===== config.mk =====
export PLATFORM = asap7
export DESIGN_NAME = rca_wb_sequencer
export DESIGN_NICKNAME = d
export VERILOG_FILES = /design/src/rtl/rca_wb_sequencer.sv
export SDC_FILE = /design/constraint.sdc
export NUM_CORES = 1
export LEC_CHECK = 0
export ABC_AREA = 0
export BUFFER_PORTS_ARGS = -buffer_cell BUFx2_ASAP7_75t_R
export CAP_MARGIN = 20
export CORE_AREA = 1 1 22.7 22.9
export CORNER = WC
export CTS_CLUSTER_DIAMETER = 50
export CTS_CLUSTER_SIZE = 14
export DETAILED_ROUTE_END_ITERATION = 16
export DIE_AREA = 0 0 23.7 23.9
export GPL_TIMING_DRIVEN = 0
export PLACE_DENSITY = 0.91
export RECOVER_POWER = 50
export SYNTH_ARGS = -nofsm -noshare
export SYNTH_HDL_FRONTEND = slang
export SYNTH_SLANG_ARGS = --single-unit

===== constraint.sdc =====
# times in ps, capacitances in fF
create_clock -name clk -period 485 [get_ports clk]
set_input_delay 48.5 -clock clk [delete_from_list [all_inputs] [get_ports clk]]
set_output_delay 48.5 -clock clk [all_outputs]
set_load 5 [all_outputs]

===== src/rtl/rca_wb_sequencer.sv =====
// rca_wb_sequencer: buffers multi-result RCA writebacks and drains them
// one word per grant into the single register-file write port.
module rca_wb_sequencer #(
  parameter int NUM_WRITE_PORTS = 5,
  parameter int XLEN            = 32,
  parameter int ID_WIDTH        = 3,
  parameter int BUF_DEPTH       = 2
) (
  input  logic                                  clk,
  input  logic                                  rst,
  input  logic                                  rca_wb_done,
  input  logic [ID_WIDTH-1:0]                   rca_wb_id,
  input  logic [NUM_WRITE_PORTS-1:0][XLEN-1:0]  rca_wb_rd,
  input  logic [NUM_WRITE_PORTS-1:0][4:0]       dest_addrs,
  output logic                                  rca_wb_ready,
  output logic                                  rf_we,
  output logic [4:0]                            rf_waddr,
  output logic [XLEN-1:0]                       rf_wdata,
  output logic [ID_WIDTH-1:0]                   rf_wid,
  input  logic                                  rf_gnt,
  output logic                                  retire_valid,
  output logic [ID_WIDTH-1:0]                   retire_id,
  output logic                                  overflow
);

  localparam int PW = $clog2(BUF_DEPTH);
  localparam int PI = (NUM_WRITE_PORTS > 1) ? $clog2(NUM_WRITE_PORTS) : 1;

  typedef logic [NUM_WRITE_PORTS-1:0][4:0]      addr_vec_t;
  typedef logic [NUM_WRITE_PORTS-1:0][XLEN-1:0] data_vec_t;
  typedef enum logic [1:0] {IDLE, DRAIN, RETIRE} state_e;

  // {found, index} of the lowest nonzero address at or above start
  function automatic logic [PI:0] find_nz(input addr_vec_t a, input int start);
    logic [PI:0] r;
    r = '0;
    for (int i = NUM_WRITE_PORTS - 1; i >= 0; i--) begin
      if (i >= start && a[i] != 5'd0) r = {1'b1, PI'(i)};
    end
    return r;
  endfunction

  logic [ID_WIDTH-1:0] id_mem   [BUF_DEPTH];
  data_vec_t           rd_mem   [BUF_DEPTH];
  addr_vec_t           addr_mem [BUF_DEPTH];

  state_e        state_q, state_d;
  logic [PI-1:0] p_q, p_d;
  logic [PW-1:0] wptr_q, wptr_d, rptr_q, rptr_d;
  logic [PW:0]   count_q, count_d;
  logic          overflow_q, overflow_d;

  logic          push, pop, more;
  logic [PI:0]   f;
  addr_vec_t     head_addrs, nxt_addrs;

  assign rca_wb_ready = (count_q != (PW+1)'(BUF_DEPTH));

  always_comb begin
    push       = rca_wb_done && rca_wb_ready;
    pop        = (state_q == RETIRE);
    more       = (count_q > (PW+1)'(1)) || push;
    head_addrs = addr_mem[rptr_q];
    // the entry behind the head is either buffered or arriving right now
    nxt_addrs  = (count_q > (PW+1)'(1)) ? addr_mem[rptr_q + PW'(1)]
                                        : dest_addrs;
    f          = '0;
    state_d    = state_q;
    p_d        = p_q;
    wptr_d     = push ? wptr_q + PW'(1) : wptr_q;
    rptr_d     = pop ? rptr_q + PW'(1) : rptr_q;
    count_d    = count_q;
    overflow_d = overflow_q | (rca_wb_done & ~rca_wb_ready);
    case ({push, pop})
      2'b10:   count_d = count_q + (PW+1)'(1);
      2'b01:   count_d = count_q - (PW+1)'(1);
      default: count_d = count_q;
    endcase
    unique case (state_q)
      IDLE: begin
        if (count_q != '0 || push) begin
          f = find_nz((count_q != '0) ? head_addrs : dest_addrs, 0);
          state_d = f[PI] ? DRAIN : RETIRE;
          p_d     = f[PI] ? f[PI-1:0] : '0;
        end
      end
      DRAIN: begin
        if (rf_gnt) begin
          f = find_nz(head_addrs, int'(p_q) + 1);
          state_d = f[PI] ? DRAIN : RETIRE;
          p_d     = f[PI] ? f[PI-1:0] : '0;
        end
      end
      RETIRE: begin
        if (more) begin
          f = find_nz(nxt_addrs, 0);
          state_d = f[PI] ? DRAIN : RETIRE;
          p_d     = f[PI] ? f[PI-1:0] : '0;
        end else begin
          state_d = IDLE;
          p_d     = '0;
        end
      end
      default: begin
        state_d = IDLE;
        p_d     = '0;
      end
    endcase
  end

  always_ff @(posedge clk) begin
    if (rst) begin
      state_q    <= IDLE;
      p_q        <= '0;
      wptr_q     <= '0;
      rptr_q     <= '0;
      count_q    <= '0;
      overflow_q <= 1'b0;
    end else begin
      state_q    <= state_d;
      p_q        <= p_d;
      wptr_q     <= wptr_d;
      rptr_q     <= rptr_d;
      count_q    <= count_d;
      overflow_q <= overflow_d;
    end
  end

  always_ff @(posedge clk) begin
    if (push) begin
      id_mem[wptr_q]   <= rca_wb_id;
      rd_mem[wptr_q]   <= rca_wb_rd;
      addr_mem[wptr_q] <= dest_addrs;
    end
  end

  assign rf_we        = (state_q == DRAIN);
  assign rf_waddr     = rf_we ? addr_mem[rptr_q][p_q] : 5'd0;
  assign rf_wdata     = rf_we ? rd_mem[rptr_q][p_q] : '0;
  assign rf_wid       = rf_we ? id_mem[rptr_q] : '0;
  assign retire_valid = (state_q == RETIRE);
  assign retire_id    = retire_valid ? id_mem[rptr_q] : '0;
  assign overflow     = overflow_q;

endmodule


===== asap7_excerpts/config.mk =====
# Some lines of asap7/config.mk
# A value set with ?= is a default, which the design's own settings replace.
export DONT_USE_CELLS          = *x1p*_ASAP7* *xp*_ASAP7*
export DONT_USE_CELLS          += SDF* ICG*
export IO_PLACER_H             ?= M4
export IO_PLACER_V             ?= M5
export PLACE_DENSITY ?= 0.60
export MIN_ROUTING_LAYER       ?= M2
export MIN_CLK_ROUTING_LAYER   ?= M4
export MAX_ROUTING_LAYER       ?= M7

===== asap7_excerpts/tech.lef =====
# Some lines of asap7/lef/asap7_tech_1x_201209.lef
LAYER M1
  TYPE ROUTING ;
  DIRECTION VERTICAL ;
  PITCH 0.036 ;
  WIDTH 0.018 ;
END M1
LAYER M2
  TYPE ROUTING ;
  DIRECTION HORIZONTAL ;
  WIDTH 0.018 ;
  PITCH 0.045 0.036 ;
END M2
LAYER M3
  TYPE ROUTING ;
  DIRECTION VERTICAL ;
  PITCH 0.036 ;
  WIDTH 0.018 ;
END M3
LAYER M4
  TYPE ROUTING ;
  DIRECTION HORIZONTAL ;
  PITCH 0.048 ;
  WIDTH 0.024 ;
END M4
LAYER M5
  TYPE ROUTING ;
  DIRECTION VERTICAL ;
  PITCH 0.048 ;
  WIDTH 0.024 ;
END M5
LAYER M6
  TYPE ROUTING ;
  DIRECTION HORIZONTAL ;
  PITCH 0.064 ;
  WIDTH 0.032 ;
END M6
LAYER M7
  TYPE ROUTING ;
  DIRECTION VERTICAL ;
  PITCH 0.064 ;
  WIDTH 0.032 ;
  TYPE ROUTING ;
  DIRECTION VERTICAL ;
END M7
# Some lines of asap7/lef/asap7sc7p5t_28_R_1x_220121a.lef
SITE asap7sc7p5t
  CLASS CORE ;
  SIZE 0.054 BY 0.270 ;
END asap7sc7p5t

===== asap7_excerpts/setRC.tcl =====
# Some lines of asap7/setRC.tcl
# kohm/um and fF/um, for estimates until the routed wires are extracted.
set_layer_rc -layer M2 -resistance 4.62311E-02 -capacitance 1.84542E-01
set_layer_rc -layer M3 -resistance 3.63251E-02 -capacitance 1.53955E-01
set_layer_rc -layer M4 -resistance 2.03083E-02 -capacitance 1.89434E-01
set_layer_rc -layer M5 -resistance 1.93005E-02 -capacitance 1.71593E-01
set_layer_rc -layer M6 -resistance 1.18619E-02 -capacitance 1.76146E-01
set_layer_rc -layer M7 -resistance 1.25311E-02 -capacitance 1.47030E-01
set_wire_rc -signal -resistance 3.23151E-02 -capacitance 1.73323E-01
set_wire_rc -clock -resistance 5.13971E-02 -capacitance 1.44549E-01

===== asap7_excerpts/cells.lib =====
/* Parts of the Liberty data used for synthesis and timing (excerpt, values as in the source). It
   holds, for a selection of cell families, the type with the most instances after synthesis (run
   1). It also covers part of the worst setup path after layout (run 1). Delay tables are given for
   some arcs of that path. Of an arc's conditions, only those that set its delay on the path are
   kept. The other tables are samples, cut to their first index points. All files have the units and
   conditions of the first. Other cells, attributes and tables are omitted. */
/* asap7/lib/NLDM/asap7sc7p5t_AO_RVT_SS_nldm_211120.lib.gz */
library (asap7sc7p5t_AO_RVT_SS_nldm_211120) {
  delay_model : table_lookup;
  capacitive_load_unit (1,ff);
  leakage_power_unit : "1pW";
  time_unit : "1ps";
  voltage_unit : "1V";
  input_threshold_pct_fall : 50;
  input_threshold_pct_rise : 50;
  nom_temperature : 100;
  nom_voltage : 0.63;
  output_threshold_pct_fall : 50;
  output_threshold_pct_rise : 50;
  slew_lower_threshold_pct_fall : 10;
  slew_lower_threshold_pct_rise : 10;
  slew_upper_threshold_pct_fall : 90;
  slew_upper_threshold_pct_rise : 90;
  operating_conditions (PVT_0P63V_100C) {
    process : 1;
    temperature : 100;
    voltage : 0.63;
  }
  lu_table_template (delay_template_7x7_x1) {
    variable_1 : input_net_transition;
    variable_2 : total_output_net_capacitance;
  }
  cell (AO21x1_ASAP7_75t_R) {
    area : 0.08748;
    leakage_power () {
      value : 1595.57;
    }
    pin (Y) {
      direction : output;
      function : "(A1 * A2) + (B)";
      timing () {
        related_pin : "B";
        timing_sense : positive_unate;
        timing_type : combinational;
        when : "(!A1 * A2)";
        cell_fall (delay_template_7x7_x1) {
          index_1 ("5, 10, 20, 40, 80, 160, 320");
          index_2 ("0.72, 1.44, 2.88, 5.76, 11.52, 23.04, 46.08");
          values ( \
            "31.2939, 35.9284, 43.8623, 58.3496, 86.4216, 142.189, 253.517", \
            "32.5565, 37.1781, 45.1118, 59.6041, 87.6796, 143.442, 254.774", \
            "34.9007, 39.5338, 47.4676, 61.9615, 90.0488, 145.816, 257.153", \
            "39.6074, 44.2429, 52.202, 66.7101, 94.7986, 150.574, 261.908", \
            "46.4002, 51.3717, 59.6695, 74.382, 102.516, 158.295, 269.628", \
            "56.1711, 61.4026, 69.9784, 84.9869, 113.421, 169.265, 280.581", \
            "69.7435, 75.4813, 84.6152, 100.108, 128.731, 184.926, 296.471" \
          );
        }
      }
    }
    pin (A1) {
      direction : input;
      capacitance : 0.514506;
      rise_capacitance : 0.514506;
      fall_capacitance : 0.50706;
    }
    pin (A2) {
      direction : input;
      capacitance : 0.528252;
      rise_capacitance : 0.528014;
      fall_capacitance : 0.528252;
    }
    pin (B) {
      direction : input;
      capacitance : 0.529141;
      rise_capacitance : 0.525341;
      fall_capacitance : 0.529141;
    }
  }
}
/* asap7/lib/NLDM/asap7sc7p5t_SEQ_RVT_SS_nldm_220123.lib */
library (asap7sc7p5t_SEQ_RVT_SS_nldm_220123) {
  lu_table_template (delay_template_7x7) {
    variable_1 : input_net_transition;
    variable_2 : total_output_net_capacitance;
  }
  power_lut_template (passive_power_template_7x1) {
    variable_1 : input_transition_time;
  }
  cell (DFFHQNx1_ASAP7_75t_R) {
    area : 0.2916;
    leakage_power () {
      value : 3148.24;
    }
    pin (QN) {
      direction : output;
      function : "IQN";
      timing () {
        related_pin : "CLK";
        timing_sense : non_unate;
        timing_type : rising_edge;
        cell_rise (delay_template_7x7) {
          index_1 ("5, 10, 20, 40, 80, 160, 320");
          index_2 ("0.72, 1.44, 2.88, 5.76, 11.52, 23.04, 46.08");
          values ( \
            "68.8935, 76.5347, 89.0468, 110.158, 148.157, 222.098, 369.315", \
            "70.7005, 78.3365, 90.8545, 111.962, 149.964, 223.905, 371.122", \
            "74.3807, 82.0118, 94.5251, 115.641, 153.635, 227.579, 374.803", \
            "81.1795, 88.81, 101.323, 122.435, 160.434, 234.392, 381.591", \
            "91.51, 99.1698, 111.686, 132.8, 170.79, 244.732, 391.961", \
            "106.218, 113.873, 126.389, 147.51, 185.513, 259.439, 406.666", \
            "126.752, 134.408, 146.944, 168.06, 206.058, 280.033, 427.459" \
          );
        }
      }
    }
    pin (CLK) {
      direction : input;
      capacitance : 0.446638;
      rise_capacitance : 0.446567;
      fall_capacitance : 0.446638;
      internal_power () {
        when : "(!D * !QN)";
        fall_power (passive_power_template_7x1) {
          index_1 ("5, 10, 20");
          values ( \
            "0.451302, 0.449199, 0.445102" \
          );
        }
      }
    }
    pin (D) {
      direction : input;
      capacitance : 0.524726;
      rise_capacitance : 0.524726;
      fall_capacitance : 0.518657;
    }
    ff (IQN,IQNN) {
      clocked_on : "CLK";
      next_state : "!D";
    }
  }
}
/* asap7/lib/NLDM/asap7sc7p5t_SIMPLE_RVT_SS_nldm_211120.lib.gz */
library (asap7sc7p5t_SIMPLE_RVT_SS_nldm_211120) {
  cell (NOR2x1_ASAP7_75t_R) {
    area : 0.08748;
    leakage_power () {
      value : 1352.53;
    }
    pin (Y) {
      direction : output;
      function : "(!A * !B)";
    }
    pin (A) {
      direction : input;
      capacitance : 0.940205;
      rise_capacitance : 0.913092;
      fall_capacitance : 0.940205;
    }
    pin (B) {
      direction : input;
      capacitance : 0.955654;
      rise_capacitance : 0.955654;
      fall_capacitance : 0.953931;
    }
  }
}

# ---- Yosys cells after proc, flatten, opt, wreduce, memory -nomap -nowiden
# Memories as Yosys holds them, arrays and structs flattened. A register that Yosys moved wholly into a read port is not among the register bits.
# Cells that the tools add are included.
dict set report op_classes {
  bitwise 3
  multipliers 0
  n_mux 54
  div 0
  reduce_logical 27
  n_addsub 5
  eq_ne 7
  n_lt_le_gt_ge 7
  shift 0
}
# cell count
set ops {}
lappend ops {{32-bit binary-select mux with 3-bit select} 1}
lappend ops {{4-bit two-way mux} 21}
lappend ops {{5-bit nonzero test} 15}
lappend ops {{32-bit two-way mux} 2}
lappend ops {{25-bit two-way mux} 2}
lappend ops {{3-bit two-way mux} 8}
lappend ops {{5-bit binary-select mux with 3-bit select} 1}
lappend ops {{2-bit two-way mux} 6}
lappend ops {{5-bit two-way mux} 2}
lappend ops {{3-bit case mux with 3 select lines} 1}
lappend ops {{1-bit by 4-bit greater-or-equal comparator with 1-bit output, first input constant} 2}
lappend ops {{2-bit by 4-bit greater-or-equal comparator with 1-bit output, first input constant} 2}
lappend ops {{1-bit two-way mux} 8}
lappend ops {{1-bit logical AND} 6}
lappend ops {{2-bit case mux with 3 select lines} 1}
lappend ops {{3-bit by 1-bit adder with 4-bit output, second input constant} 1}
lappend ops {{2-bit by 1-bit == test with 1-bit output, second input constant} 2}
lappend ops {{2-bit == test, second input constant} 2}
lappend ops {{3-bit by 4-bit greater-or-equal comparator with 1-bit output, first input constant} 1}
lappend ops {{3-bit by 4-bit less-than comparator with 1-bit output, second input constant} 1}
lappend ops {{2-bit != test, second input constant} 2}
lappend ops {{2-bit case mux with 2 select lines} 1}
lappend ops {{2-bit nonzero test} 2}
lappend ops {{1-bit adder, second input constant} 2}
lappend ops {{10 further kinds} 11}
dict set report word_totals {
  out_inout_bits 47
  latchBits 0
  mem_bits_rw 376
  romBits 0
  input_bits 192
  mem_count 3
  register_bits 10
}
# name depth width rd rd_ports_with_merged_regs write_ports line
set memory_table {}
lappend memory_table {rd_mem 2 160 1 1 1 44} ;# data_vec_t rd_mem [BUF_DEPTH];
lappend memory_table {addr_mem 2 25 2 1 1 45} ;# addr_vec_t addr_mem [BUF_DEPTH];
lappend memory_table {id_mem 2 3 1 1 1 43} ;# logic [ID_WIDTH-1:0] id_mem [BUF_DEPTH];

# ---- Logic depth before layout (Yosys ltp)
# Gate-level depths: netlist (run 1).
# An unclocked memory read counts as a cell.
dict set report logic_depth {
  ltp_word 14
  mapped_depth 9
}

# ---- Worst setup path after synthesis (run 1)
# OpenSTA, ideal clock, no wires.
dict set report synth_timing {
  path_kind {register to output}
  start {register (tool-made name)}
  end {output rf_wdata[18]}
  required_ps 436.5
  path_buffers 4
  path_stages_with_launch 10
  setup_slack_ps 22.3
  arrival_time_ps 414.2
  cell_sequence {DFFHQNx1 > INVx2 > BUFx4f > BUFx6f > BUFx4f > BUFx3 > OAI21x1 > AO21x1 > AO21x1 > OA21x2}
}
# item line
set synth_lines {}
lappend synth_lines {{end, declared} 18} ;# output logic [XLEN-1:0] rf_wdata,

# ---- The excerpt's cells in the synthesized netlist (run 1)
# lib_cell count area_um2
set synth_cell_usage {}
lappend synth_cell_usage {AO21x1 458 40.066}
lappend synth_cell_usage {NOR2x1 395 34.555}
lappend synth_cell_usage {DFFHQNx1 387 112.849}
lappend synth_cell_usage {{other types (36)} 905 82.362}
lappend synth_cell_usage {{all cells} 2145 269.832}

# ---- Slew, load and delay along the final worst setup path (run 1)
# With extracted wires. A load is pins plus wire; the timer also models wire resistance, so a delay can differ from the table's value at that load.
dict set report layout_path_start {
  path_kind {register to output}
  launch_clk_at_ps 151.2
}
# lib_cell arc edges input_wire_delay_ps input_slew_ps fanout load_cap_fF arc_delay_ps t_out_ps
set layout_arcs {}
lappend layout_arcs {DFFHQNx1 {CLK -> QN} {rise -> rise} 0.0 20.9 3 3.60 99.8 251.0}
lappend layout_arcs {BUFx6f {A -> Y} {rise -> rise} 0.8 70.3 4 9.16 46.5 298.4}
lappend layout_arcs {BUFx12f {A -> Y} {rise -> rise} 2.4 32.0 3 6.78 30.2 330.9}
lappend layout_arcs {BUFx6f {A -> Y} {rise -> rise} 3.0 18.9 4 10.11 33.9 367.8}
lappend layout_arcs {BUFx6f {A -> Y} {rise -> rise} 1.2 31.6 5 7.44 35.3 404.3}
lappend layout_arcs {NAND2x1 {B -> Y} {rise -> fall} 0.7 24.9 1 1.17 17.1 422.0}
lappend layout_arcs {OA211x2 {B -> Y} {fall -> fall} 0.2 21.7 1 1.04 56.4 478.6}
lappend layout_arcs {AO21x1 {B -> Y} {fall -> fall} 0.1 22.0 1 1.16 38.2 516.9}
lappend layout_arcs {AO21x1 {A2 -> Y} {fall -> fall} 0.2 20.6 1 1.89 39.8 556.8}
lappend layout_arcs {OA21x2 {A1 -> Y} {fall -> fall} 0.3 28.3 1 1.74 42.9 600.1}
lappend layout_arcs {BUFx4f {A -> Y} {fall -> fall} 0.3 19.5 1 5.48 35.0 635.4}
dict set report layout_path_end {
  arrival_time_ps 636.1
  required_ps 436.5
  setup_slack_ps -199.6
}

==> impl_summary.log, run 1 <==
[metrics] number of distinct library cell variants in the gate-level netlist after synthesis: 39
[metrics] total global-route track usage: 0.1784
[metrics] critical path class: flip-flop to primary output
[metrics] final core area utilization: 0.7865
[metrics] register bit total from synthesis: 387
[metrics] netlist area before placement: 269.8 sq um
[metrics] post-layout minimum cycle time: 684.6 ps
[metrics] clock slew seen by the registers of the worst setup and hold paths: 22 ps
[metrics] length of routed M4 wiring: 1712 um
[metrics] detailed placer's ending HPWL: 5441 um
[metrics] Crit. End Element: primary output
[metrics] clock buffer count from CTS: 31
[metrics] total of max-cap violations: 0
[metrics] category of the worst setup path launch point: flip-flop
[metrics] total buffers and inverters traversed by the critical path: 5
[metrics] Tightest Pin Transition: 155.9 ps
[metrics] arrival time at the worst endpoint: 636 ps
[metrics] number of global-route vias before repair: 23.31k
[metrics] iteration-0 DRC count of the detailed router: 629
[metrics] top fanout value on the critical path: 5
[metrics] number of nets in the synthesized netlist: 2337
[metrics] Leak Pwr: 4873 nW
[metrics] number of failing setup endpoints in the final timing report: 395
[metrics] largest clock skew in the final design: 14.25 ps
[metrics] Worst path top cell family by delay: buffers and inverters
[metrics] buffer type at the clock tree root: BUFx8_ASAP7_75t_R
[metrics] power density relative to cell area: 7873 nW/um^2
[metrics] post-detailed-route via-to-cell ratio: 8.060
[metrics] number of placement rows: 80
[metrics] final number of max-transition violations: 0
[metrics] clock sinks: 387
[metrics] Cell Count, Final, Fillers Out: 3357
[metrics] length of routed wiring on M2: 2492 um
[metrics] setup ws final: -199.6 ps
[metrics] antenna diode count: 0
[metrics] worst slack at placement: -84.02 ps
[metrics] Worst Hold Margin: 7.710 ps
[metrics] initial core utilization: 0.5769
[metrics] violated checks: setup timing
[metrics] M3 WL post-DR: 5005 um
[metrics] global-route wire length before repair: 12670 um
[metrics] path category of the worst min-delay check: input port to flip-flop
[metrics] count of nets after finishing: 3389
[metrics] area of the core: 467.7 sq um
[metrics] area of the die: 566.4 sq um
[metrics] I/O pin total: 239
[metrics] setup repair after global routing missed its margin: yes
[metrics] Layout area overhead: 36.34%
[metrics] cells along the critical path: BUFx6f > BUFx12f > BUFx6f > BUFx6f > NAND2x1 > OA211x2 > AO21x1 > AO21x1 > OA21x2 > BUFx4f
[metrics] DIE WIDTH: 23.70 um
[metrics] mean instance size in the synthesized netlist: 0.1258 sq um
[metrics] most frequent standard cell in the layout excluding fill and tap cells: BUFx2_ASAP7_75t_R
[metrics] sequential cell area fraction in the yosys report: 0.4182
[metrics] routed via count: 27.06k
[metrics] highest-count cells in the layout ignoring fill and taps: 1016 x BUFx2_ASAP7_75t_R, 455 x AO21x1_ASAP7_75t_R, 396 x NOR2x1_ASAP7_75t_R, 386 x DFFHQNx1_ASAP7_75t_R, 166 x NAND2x1_ASAP7_75t_R
[metrics] post-detailed-route wirelength per cell: 2.978 um
[metrics] final-layout setup total negative slack: -17069 ps
[metrics] first-pass detailed-route iteration total: 4
[metrics] part of the cycle the worst path needs: 1.412
[metrics] stage delay of the slowest cell on the critical path: 100 ps
[metrics] post-route ant nets: 0
[metrics] number of levels the H-tree was split into: 1
[metrics] Worst EP required: 437 ps
[metrics] slowest library cell on the worst path: DFFHQNx1_ASAP7_75t_R
[metrics] maximum resistive drop on vdd: 5.704 mV
[metrics] routability congestion estimate: 0.6274
[metrics] outcome: finished with violations
[metrics] total length of routed wires: 9998 um
[metrics] cell count after synthesis: 2145
[metrics] floorplan die height: 23.90 um
[metrics] Final Hold Violating Endpoints: 0
[metrics] Ys Warns: 1
[metrics] clock tree from TritonCTS: built
[metrics] buffers from clock root to sink, at most: 3
[metrics] number of placed cells counting well taps: 2543
[metrics] remaining global-route overflow: 0
[metrics] pin count of the biggest net entering global routing: 17
[metrics] most used cell, CP: BUFx6f_ASAP7_75t_R
[metrics] Achievable Freq: 1.461 GHz
[metrics] Worst slew margin: 0.5127
[metrics] ratio of cells with drive above 1 in the final layout: 0.4811
[metrics] DRC violation count after routing: 0
[metrics] number of buffer cells added on primary ports: 238
[metrics] Clock Latency Late Sink: 151 ps
## final timing paths
kind                            slack, ps  cells after the start              to     startpoint
worst max-delay path                 -200                     10    rf_wdata[21]      flip-flop
worst min-delay path                    8                      5   rd_mem[1][54]  rca_wb_rd[54]
worst max register to register        -53                      8  rd_mem[1][101]     count_q[1]
worst min register to register        103                      2        overflow       overflow
## state kept, by name (all words and copies together) (netlist names), named ones only
signal,count
rptr_q,1
addr_mem,50
state_q,2
wptr_q,1
overflow,1
count_q,2
rd_mem,320
p_q,3
id_mem,6
## layout make-up
| class | instances | area [sq um] |
|---|---|---|
| Sequential cell | 387 | 112.9 |
| Clock inverter | 1 | 0.4374 |
| Tap cell | 160 | 4.666 |
| Clock buffer | 32 | 9.944 |
| Inverter | 164 | 7.246 |
| Fill cell | 1549 | 99.84 |
| Buffer | 160 | 18.82 |
| Multi-Input combinational cell | 1433 | 135.4 |
| Timing Repair Buffer | 1020 | 78.51 |
## worst min-delay path, stage by stage
cell and delay, ps:
BUFx2_ASAP7_75t_R 24, BUFx2_ASAP7_75t_R 27, BUFx2_ASAP7_75t_R 26, BUFx2_ASAP7_75t_R 28
AO21x1_ASAP7_75t_R 31
## cells in the mapped netlist, drive strengths merged
cell    number  share of area
AO221        1        0.00054
OR3          3        0.00097
AO33         2         0.0011
AO21       459           0.15
DFFHQN     387           0.42
AO32         8         0.0035
INV        164          0.027
AO31         6         0.0052
OA33         1        0.00054
AND2        29         0.0094
OA31         3         0.0024
XNOR2        4         0.0024
AND4        12         0.0046
AND5         3         0.0019
AND3        21         0.0068
NOR2       397           0.13
BUF        161          0.054
AOI211       1        0.00065
OR2         35          0.011
OA211      153          0.066
NAND3        1        0.00059
AOI21        3         0.0013
OAI21       35          0.015
OA21        73          0.028
NOR3         1        0.00059
OR4          5         0.0019
OR5          5         0.0022
NAND2      172          0.056
## cell families (layout without fill, tap and decap cells)
group | after synthesis | count (layout) | synth area share
AND/OR/NAND/NOR | 684 | 684 | 0.2259
flip-flops | 387 | 387 | 0.4182
XOR/XNOR | 4 | 4 | 0.002377
AO/OA/AOI/OAI | 745 | 745 | 0.2729
buffers and inverters | 325 | 1377 | 0.08062
## power by group
group | internal (W) | leakage (nW) | switching [W]
Sequential | 0.00107 | 1170 | 0.000173
Combinational | 0.000559 | 3480 | 0.000462
Clock | 0.000351 | 223 | 0.000283
## timing repair
action	CTS	global route
endpoints found under the hold margin	384	129
gates resized for setup	221	51
pin swaps	5	11
cloned	7	3
endpoints found under the setup margin	164	60
hold buffers	521	232
setup buffers	14	5
## metal layers
layer,track usage,vias up,share of wire
M5,0.06155,15,0.077
M7,0,-,0.00060
M2,0.3544,13560,0.25
M6,0,4,0.0014
M3,0.3913,3448,0.50
M1,-,9231,-
M4,0.05929,806,0.17
## through the flow
stage | instance area (sq um) | power (W)
after floorplan | 269.8 | 0.001860
after global placement | 291.8 | 0.001991
after detailed placement | 291.8 | 0.002006
after CTS | 348.4 | 0.002734
after global routing | 367.9 | 0.002932
final | 367.9 | 0.002897
No activity file was read; power rests on OpenSTA's default activity.
==> run 2: changes to the inputs <==
Settings changed: CELL_PAD_IN_SITES_DETAIL_PLACEMENT set to 0, CELL_PAD_IN_SITES_GLOBAL_PLACEMENT set to 1, CORE_AREA 1 1 22.7 22.9 to 1 1 25.1 25.3, DIE_AREA 0 0 23.7 23.9 to 0 0 26.1 26.3, PLACE_DENSITY 0.91 to 0.93.
==> impl_summary.log, run 2 (same netlist as run 1, synthesis figures left out) <==
[metrics] instance count along the most critical hold path: 5
[metrics] post-route ant nets: 0
[metrics] M3 WL post-DR: 4362 um
[metrics] final number of max-transition violations: 0
[metrics] violated checks: setup timing
[metrics] setup repair after global routing missed its margin: yes
[metrics] routed via count: 24.69k
[metrics] antenna diode count: 0
[metrics] highest-count cells in the layout ignoring fill and taps: 1027 x BUFx2_ASAP7_75t_R, 456 x AO21x1_ASAP7_75t_R, 396 x NOR2x1_ASAP7_75t_R, 387 x DFFHQNx1_ASAP7_75t_R, 168 x NAND2x1_ASAP7_75t_R
[metrics] Crit. End Element: primary output
[metrics] global-route wire length before repair: 11800 um
[metrics] pin count of the biggest net entering global routing: 17
[metrics] most frequent standard cell in the layout excluding fill and tap cells: BUFx2_ASAP7_75t_R
[metrics] routability congestion estimate: 0.6151
[metrics] count of nets after finishing: 3379
[metrics] clock sinks: 387
[metrics] path category of the worst min-delay check: input port to flip-flop
[metrics] final-layout setup total negative slack: -15775 ps
[metrics] Leak Pwr: 4789 nW
[metrics] maximum resistive drop on vdd: 3.327 mV
[metrics] buffers from clock root to sink, at most: 3
[metrics] launching point of the worst reg2reg path: count_q[1]
[metrics] Worst Hold Path EP: rd_mem[1][115]
[metrics] post-detailed-route via-to-cell ratio: 7.338
[metrics] buffer type at the clock tree root: BUFx8_ASAP7_75t_R
[metrics] Final Hold Violating Endpoints: 0
[metrics] top fanout value on the critical path: 11
[metrics] Worst EP required: 437 ps
[metrics] I/O pin total: 239
[metrics] Achievable Freq: 1.467 GHz
[metrics] total of max-cap violations: 0
[metrics] total global-route track usage: 0.1369
[metrics] clock slew seen by the registers of the worst setup and hold paths: 21 ps
[metrics] area of the core: 577.4 sq um
[metrics] clock buffer count from CTS: 31
[metrics] ratio of cells with drive above 1 in the final layout: 0.4782
[metrics] length of routed M4 wiring: 1150 um
[metrics] Biggest register: rd_mem
[metrics] Clock Latency Late Sink: 152 ps
[metrics] Layout area overhead: 35.65%
[metrics] number of levels the H-tree was split into: 1
[metrics] part of the cycle the worst path needs: 1.405
[metrics] largest clock skew in the final design: 16.51 ps
[metrics] startpoint of the worst hold path: rca_wb_rd[115]
[metrics] Worst slew margin: 0.5244
[metrics] R2R cell count: 8
[metrics] iteration-0 DRC count of the detailed router: 460
[metrics] length of routed wiring on M2: 2671 um
[metrics] DIE WIDTH: 26.10 um
[metrics] number of buffer cells added on primary ports: 238
[metrics] number of failing setup endpoints in the final timing report: 375
[metrics] post-detailed-route wirelength per cell: 2.524 um
[metrics] floorplan die height: 26.30 um
[metrics] detailed placer's ending HPWL: 5712 um
[metrics] area of the die: 686.4 sq um
[metrics] number of global-route vias before repair: 21.54k
[metrics] top routing layer used: M6
[metrics] flip-flop count of the largest register, all copies and words added: 320
[metrics] initial core utilization: 0.4673
[metrics] first-pass detailed-route iteration total: 5
[metrics] number of placement rows: 89
[metrics] setup ws final: -196.6 ps
[metrics] total length of routed wires: 8494 um
[metrics] category of the worst setup path launch point: flip-flop
[metrics] Tightest Pin Transition: 152.2 ps
[metrics] Regs by FF count: rd_mem x320, addr_mem x50, id_mem x6
[metrics] Worst Hold Margin: 9.522 ps
[metrics] final core area utilization: 0.6339
[metrics] critical path class: flip-flop to primary output
[metrics] R2R Setup Slk: -59 ps
[metrics] post-layout minimum cycle time: 681.6 ps
[metrics] destination of the worst register-to-register timing path: rd_mem[1][13]
[metrics] clock tree from TritonCTS: built
[metrics] arrival time at the worst endpoint: 633 ps
[metrics] remaining global-route overflow: 0
[metrics] outcome: finished with violations
[metrics] DRC violation count after routing: 0
[metrics] power density relative to cell area: 7699 nW/um^2
run 2: what timing repair did:
item / 4_1_cts / 5_1_grt
setup buffers: 8 / 12
cloned: 1 / 0
hold buffers: 522 / 228
pin swaps: 6 / 12
setup endpoints to repair: 182 / 64
endpoints found under the hold margin: 384 / 128
resized for setup: 191 / 39
run 2: routing by layer:
metal,track usage,up-vias
M1,-,9211
M2,0.3014,13000
M3,0.2928,2189
M4,0.03641,286
M5,0.03203,4
M6,0,0
M7,0,-
run 2: worst max path at each step:
stage | endpoint | slack (ps) | from | depth (start not counted)
after floorplan | rf_wdata[18] | 22 | flip-flop | 9
after global placement | rf_wdata[19] | -81 | flip-flop | 10
after detailed placement | rf_wdata[18] | -82 | flip-flop | 10
after CTS | rf_wdata[13] | -193 | flip-flop | 9
after global routing | rf_wdata[12] | -204 | flip-flop | 9
final | rf_wdata[12] | -197 | flip-flop | 9
run 2: worst max-delay path: stages, from the launching register on:
cell	delay, ps
DFFHQNx1_ASAP7_75t_R	105
BUFx6f_ASAP7_75t_R	46
BUFx12f_ASAP7_75t_R	34
BUFx12f_ASAP7_75t_R	36
BUFx12f_ASAP7_75t_R	31
OA211x2_ASAP7_75t_R	50
OA21x2_ASAP7_75t_R	41
AO21x1_ASAP7_75t_R	48
OA21x2_ASAP7_75t_R	48
BUFx6f_ASAP7_75t_R	32
run 2: area by class of cell:
cell class	instances	area (sq um)
repair buffers	1009	76.34
multi-input cells	1433	135.3
clock inverters	1	0.4374
well taps	178	5.190
inverters	164	7.261
clock buffers	32	9.944
fillers	2653	211.4
plain buffers	161	18.74
flip-flops and latches	387	112.8
run 2: power by group:
| group | switching (W) | leakage, nW | internal (W) |
|---|---|---|---|
| logic | 0.000418 | 3400 | 0.000552 |
| clock network | 0.000271 | 223 | 0.000351 |
| registers | 0.000156 | 1170 | 0.00107 |
| total | 0.000845 | 4790 | 0.00197 |
run 2: per-stage QoR:
stage                     instances  total power (W)  setup WS, ps  instance area, sq um
after floorplan                2145         0.001860         22.32                 269.8
after global placement         2561         0.001999        -80.88                 292.4
after detailed placement       2561         0.002011        -82.14                 292.4
after CTS                      3125         0.002741        -193.4                 347.4
after global routing           3365         0.002881        -204.4                 366.0
final                          3365         0.002818        -196.6                 366.0
==> run 3: changes to the inputs <==
Settings changed: CORE_AREA 1 1 25.1 25.3 to 1 1 25.6 25.8, DIE_AREA 0 0 26.1 26.3 to 0 0 26.6 26.8, PLACE_DENSITY 0.93 to 0.9.
==> impl_summary.log, run 3 (same netlist as run 1, synthesis figures left out) <==
[metrics] portion of total power attributed to sequential cells: 0.435
[metrics] area of the core: 603.7 sq um
[metrics] number of placement rows: 91
[metrics] clock sinks: 387
[metrics] floorplan die height: 26.80 um
[metrics] count of nets after finishing: 3366
[metrics] fill cell total of the finished layout: 2921
[metrics] power density relative to cell area: 7702 nW/um^2
[metrics] Regs by FF count: rd_mem x320, addr_mem x50, id_mem x6
[metrics] Tightest Pin Transition: 151.7 ps
[metrics] Crit. End Element: primary output
[metrics] final number of max-transition violations: 0
[metrics] total global-route track usage: 0.1328
[metrics] post-detailed-route via-to-cell ratio: 7.308
[metrics] post-detailed-route wirelength per cell: 2.541 um
[metrics] violated checks: setup timing
[metrics] most frequent standard cell in the layout excluding fill and tap cells: BUFx2_ASAP7_75t_R
[metrics] I/O pin total: 239
[metrics] Final Hold Violating Endpoints: 0
[metrics] initial core utilization: 0.4470
[metrics] switching power: 0.0008434 W
[metrics] post-route ant nets: 0
[metrics] remaining global-route overflow: 0
[metrics] portion of total power attributed to the clock network: 0.222
[metrics] top fanout value on the critical path: 10
[metrics] path category of the worst min-delay check: input port to flip-flop
[metrics] area of the die: 712.9 sq um
[metrics] area of all sequential standard cells: 112.8 sq um
[metrics] final-layout setup total negative slack: -14608 ps
[metrics] clock slew seen by the registers of the worst setup and hold paths: 20 ps
[metrics] DIE WIDTH: 26.60 um
[metrics] first-pass detailed-route iteration total: 4
[metrics] number of levels the H-tree was split into: 1
[metrics] number of failing setup endpoints in the final timing report: 372
[metrics] part of the cycle the worst path needs: 1.392
[metrics] DRC violation count after routing: 0
[metrics] buffer type at the clock tree root: BUFx8_ASAP7_75t_R
[metrics] outcome: finished with violations
[metrics] buffers from clock root to sink, at most: 3
[metrics] routability congestion estimate: 0.6066
[metrics] critical path class: flip-flop to primary output
[metrics] clock tree from TritonCTS: built
[metrics] maximum resistive drop on vdd: 4.445 mV
[metrics] Post-Place Cell Area: 292.5 sq um
[metrics] highest-count cells in the layout ignoring fill and taps: 1010 x BUFx2_ASAP7_75t_R, 457 x AO21x1_ASAP7_75t_R, 396 x NOR2x1_ASAP7_75t_R, 387 x DFFHQNx1_ASAP7_75t_R, 168 x NAND2x1_ASAP7_75t_R
[metrics] total length of routed wires: 8529 um
[metrics] detailed placer's ending HPWL: 5784 um
[metrics] number of global-route vias before repair: 21.68k
[metrics] fraction of power spent switching nets: 0.3000
[metrics] R2R cell count: 7
[metrics] arrival time at the worst endpoint: 627 ps
[metrics] largest clock skew in the final design: 16.90 ps
[metrics] pin count of the biggest net entering global routing: 17
[metrics] Layout area overhead: 35.25%
[metrics] Leak Pwr: 4769 nW
[metrics] number of buffer cells added on primary ports: 238
[metrics] routed via count: 24.53k
[metrics] global-route wire length before repair: 11880 um
[metrics] Biggest register: rd_mem
[metrics] combinational cell fraction of total power: 0.344
[metrics] total of max-cap violations: 0
[metrics] category of the worst setup path launch point: flip-flop
[metrics] antenna diode count: 0
[metrics] Achievable Freq: 1.481 GHz
[metrics] clock buffer count from CTS: 31
[metrics] Worst EP required: 437 ps
[metrics] instance count along the most critical hold path: 5
[metrics] Clock Latency Late Sink: 151 ps
[metrics] setup repair after global routing missed its margin: yes
[metrics] multi-input gate area in the final layout: 135.2 sq um
[metrics] setup ws final: -190.0 ps
[metrics] iteration-0 DRC count of the detailed router: 447
[metrics] post-layout minimum cycle time: 675.0 ps
[metrics] internal power contribution: 0.001963 W
[metrics] Worst slew margin: 0.5260
[metrics] Post-Layout Inst Area: 365.0 sq um
[metrics] flip-flop count of the largest register, all copies and words added: 320
[metrics] ratio of cells with drive above 1 in the final layout: 0.4757
-- run 3: worst paths after layout --
kind                       from             end  slack (ps)
hold / removal    rca_wb_rd[10]   rd_mem[0][10]           9
setup / recovery      flip-flop     rf_waddr[0]        -190
setup reg to reg     count_q[1]  rd_mem[1][120]         -59
hold reg to reg        overflow        overflow         106
-- run 3: per-stage QoR --
| stage | setup slack (ps) | hold WS [ps] | utilization | instances | power (W) |
|---|---|---|---|---|---|
| final | -190.0 | 8.982 | 0.6045 | 3356 | 0.002811 |
| after global routing | -199.3 | 3.180 | 0.6045 | 3356 | 0.002874 |
| after CTS | -195.5 | -65.86 | 0.5751 | 3129 | 0.002743 |
| after detailed placement | -83.65 | 89.19 | 0.4845 | 2565 | 0.002012 |
| after global placement | -82.01 | 88.83 | 0.4845 | 2565 | 0.002000 |
| after floorplan | 22.32 | 61.22 | - | 2145 | 0.001860 |
-- run 3: layout make-up --
class / count / share of cell area
Buffer: 160 / 0.05030
Clock buffer: 32 / 0.02725
Clock inverter: 1 / 0.001199
Inverter: 164 / 0.01994
Multi-Input combinational cell: 1433 / 0.3706
Sequential cell: 387 / 0.3092
Tap cell: 182 / 0.01454
Timing Repair Buffer: 997 / 0.2070
-- run 3: critical path, stage by stage, from the launching register on --
cell and delay (ps):
DFFHQNx1_ASAP7_75t_R 100, BUFx3_ASAP7_75t_R 45, INVx3_ASAP7_75t_R 14, BUFx6f_ASAP7_75t_R 30, BUFx3_ASAP7_75t_R 45, OA211x2_ASAP7_75t_R 56, OR4x1_ASAP7_75t_R 60, AO32x1_ASAP7_75t_R 48
AND2x2_ASAP7_75t_R 31, BUFx2_ASAP7_75t_R 41
-- run 3: routing by layer --
layer,track usage,routed length (um),vias up
M3,0.2909,4397,1942
M6,0,0,2
M1,-,-,9185
M4,0.03323,1027,281
M5,0.02845,292,2
M2,0.2889,2810,13110
M7,0,1,-
-- run 3: power groups by stage --
| stage | clock network [W] | registers [W] | logic (W) |
|---|---|---|---|
| after global placement | 0 | 0.00124 | 0.000764 |
| after floorplan | 0 | 0.00122 | 0.000638 |
| after global routing | 0.000643 | 0.00123 | 0.000999 |
| after CTS | 0.000620 | 0.00122 | 0.000904 |
| final | 0.000623 | 0.00122 | 0.000966 |
| after detailed placement | 0 | 0.00124 | 0.000773 |
-- run 3: timing repair --
item                                    in CTS  in global routing
cloned                                       1                  3
pin swaps                                    2                  9
gates resized for setup                    198                 38
hold buffers                               522                216
endpoints found under the setup margin     219                 69
hold endpoints to repair                   384                123
setup buffers                                8                 10
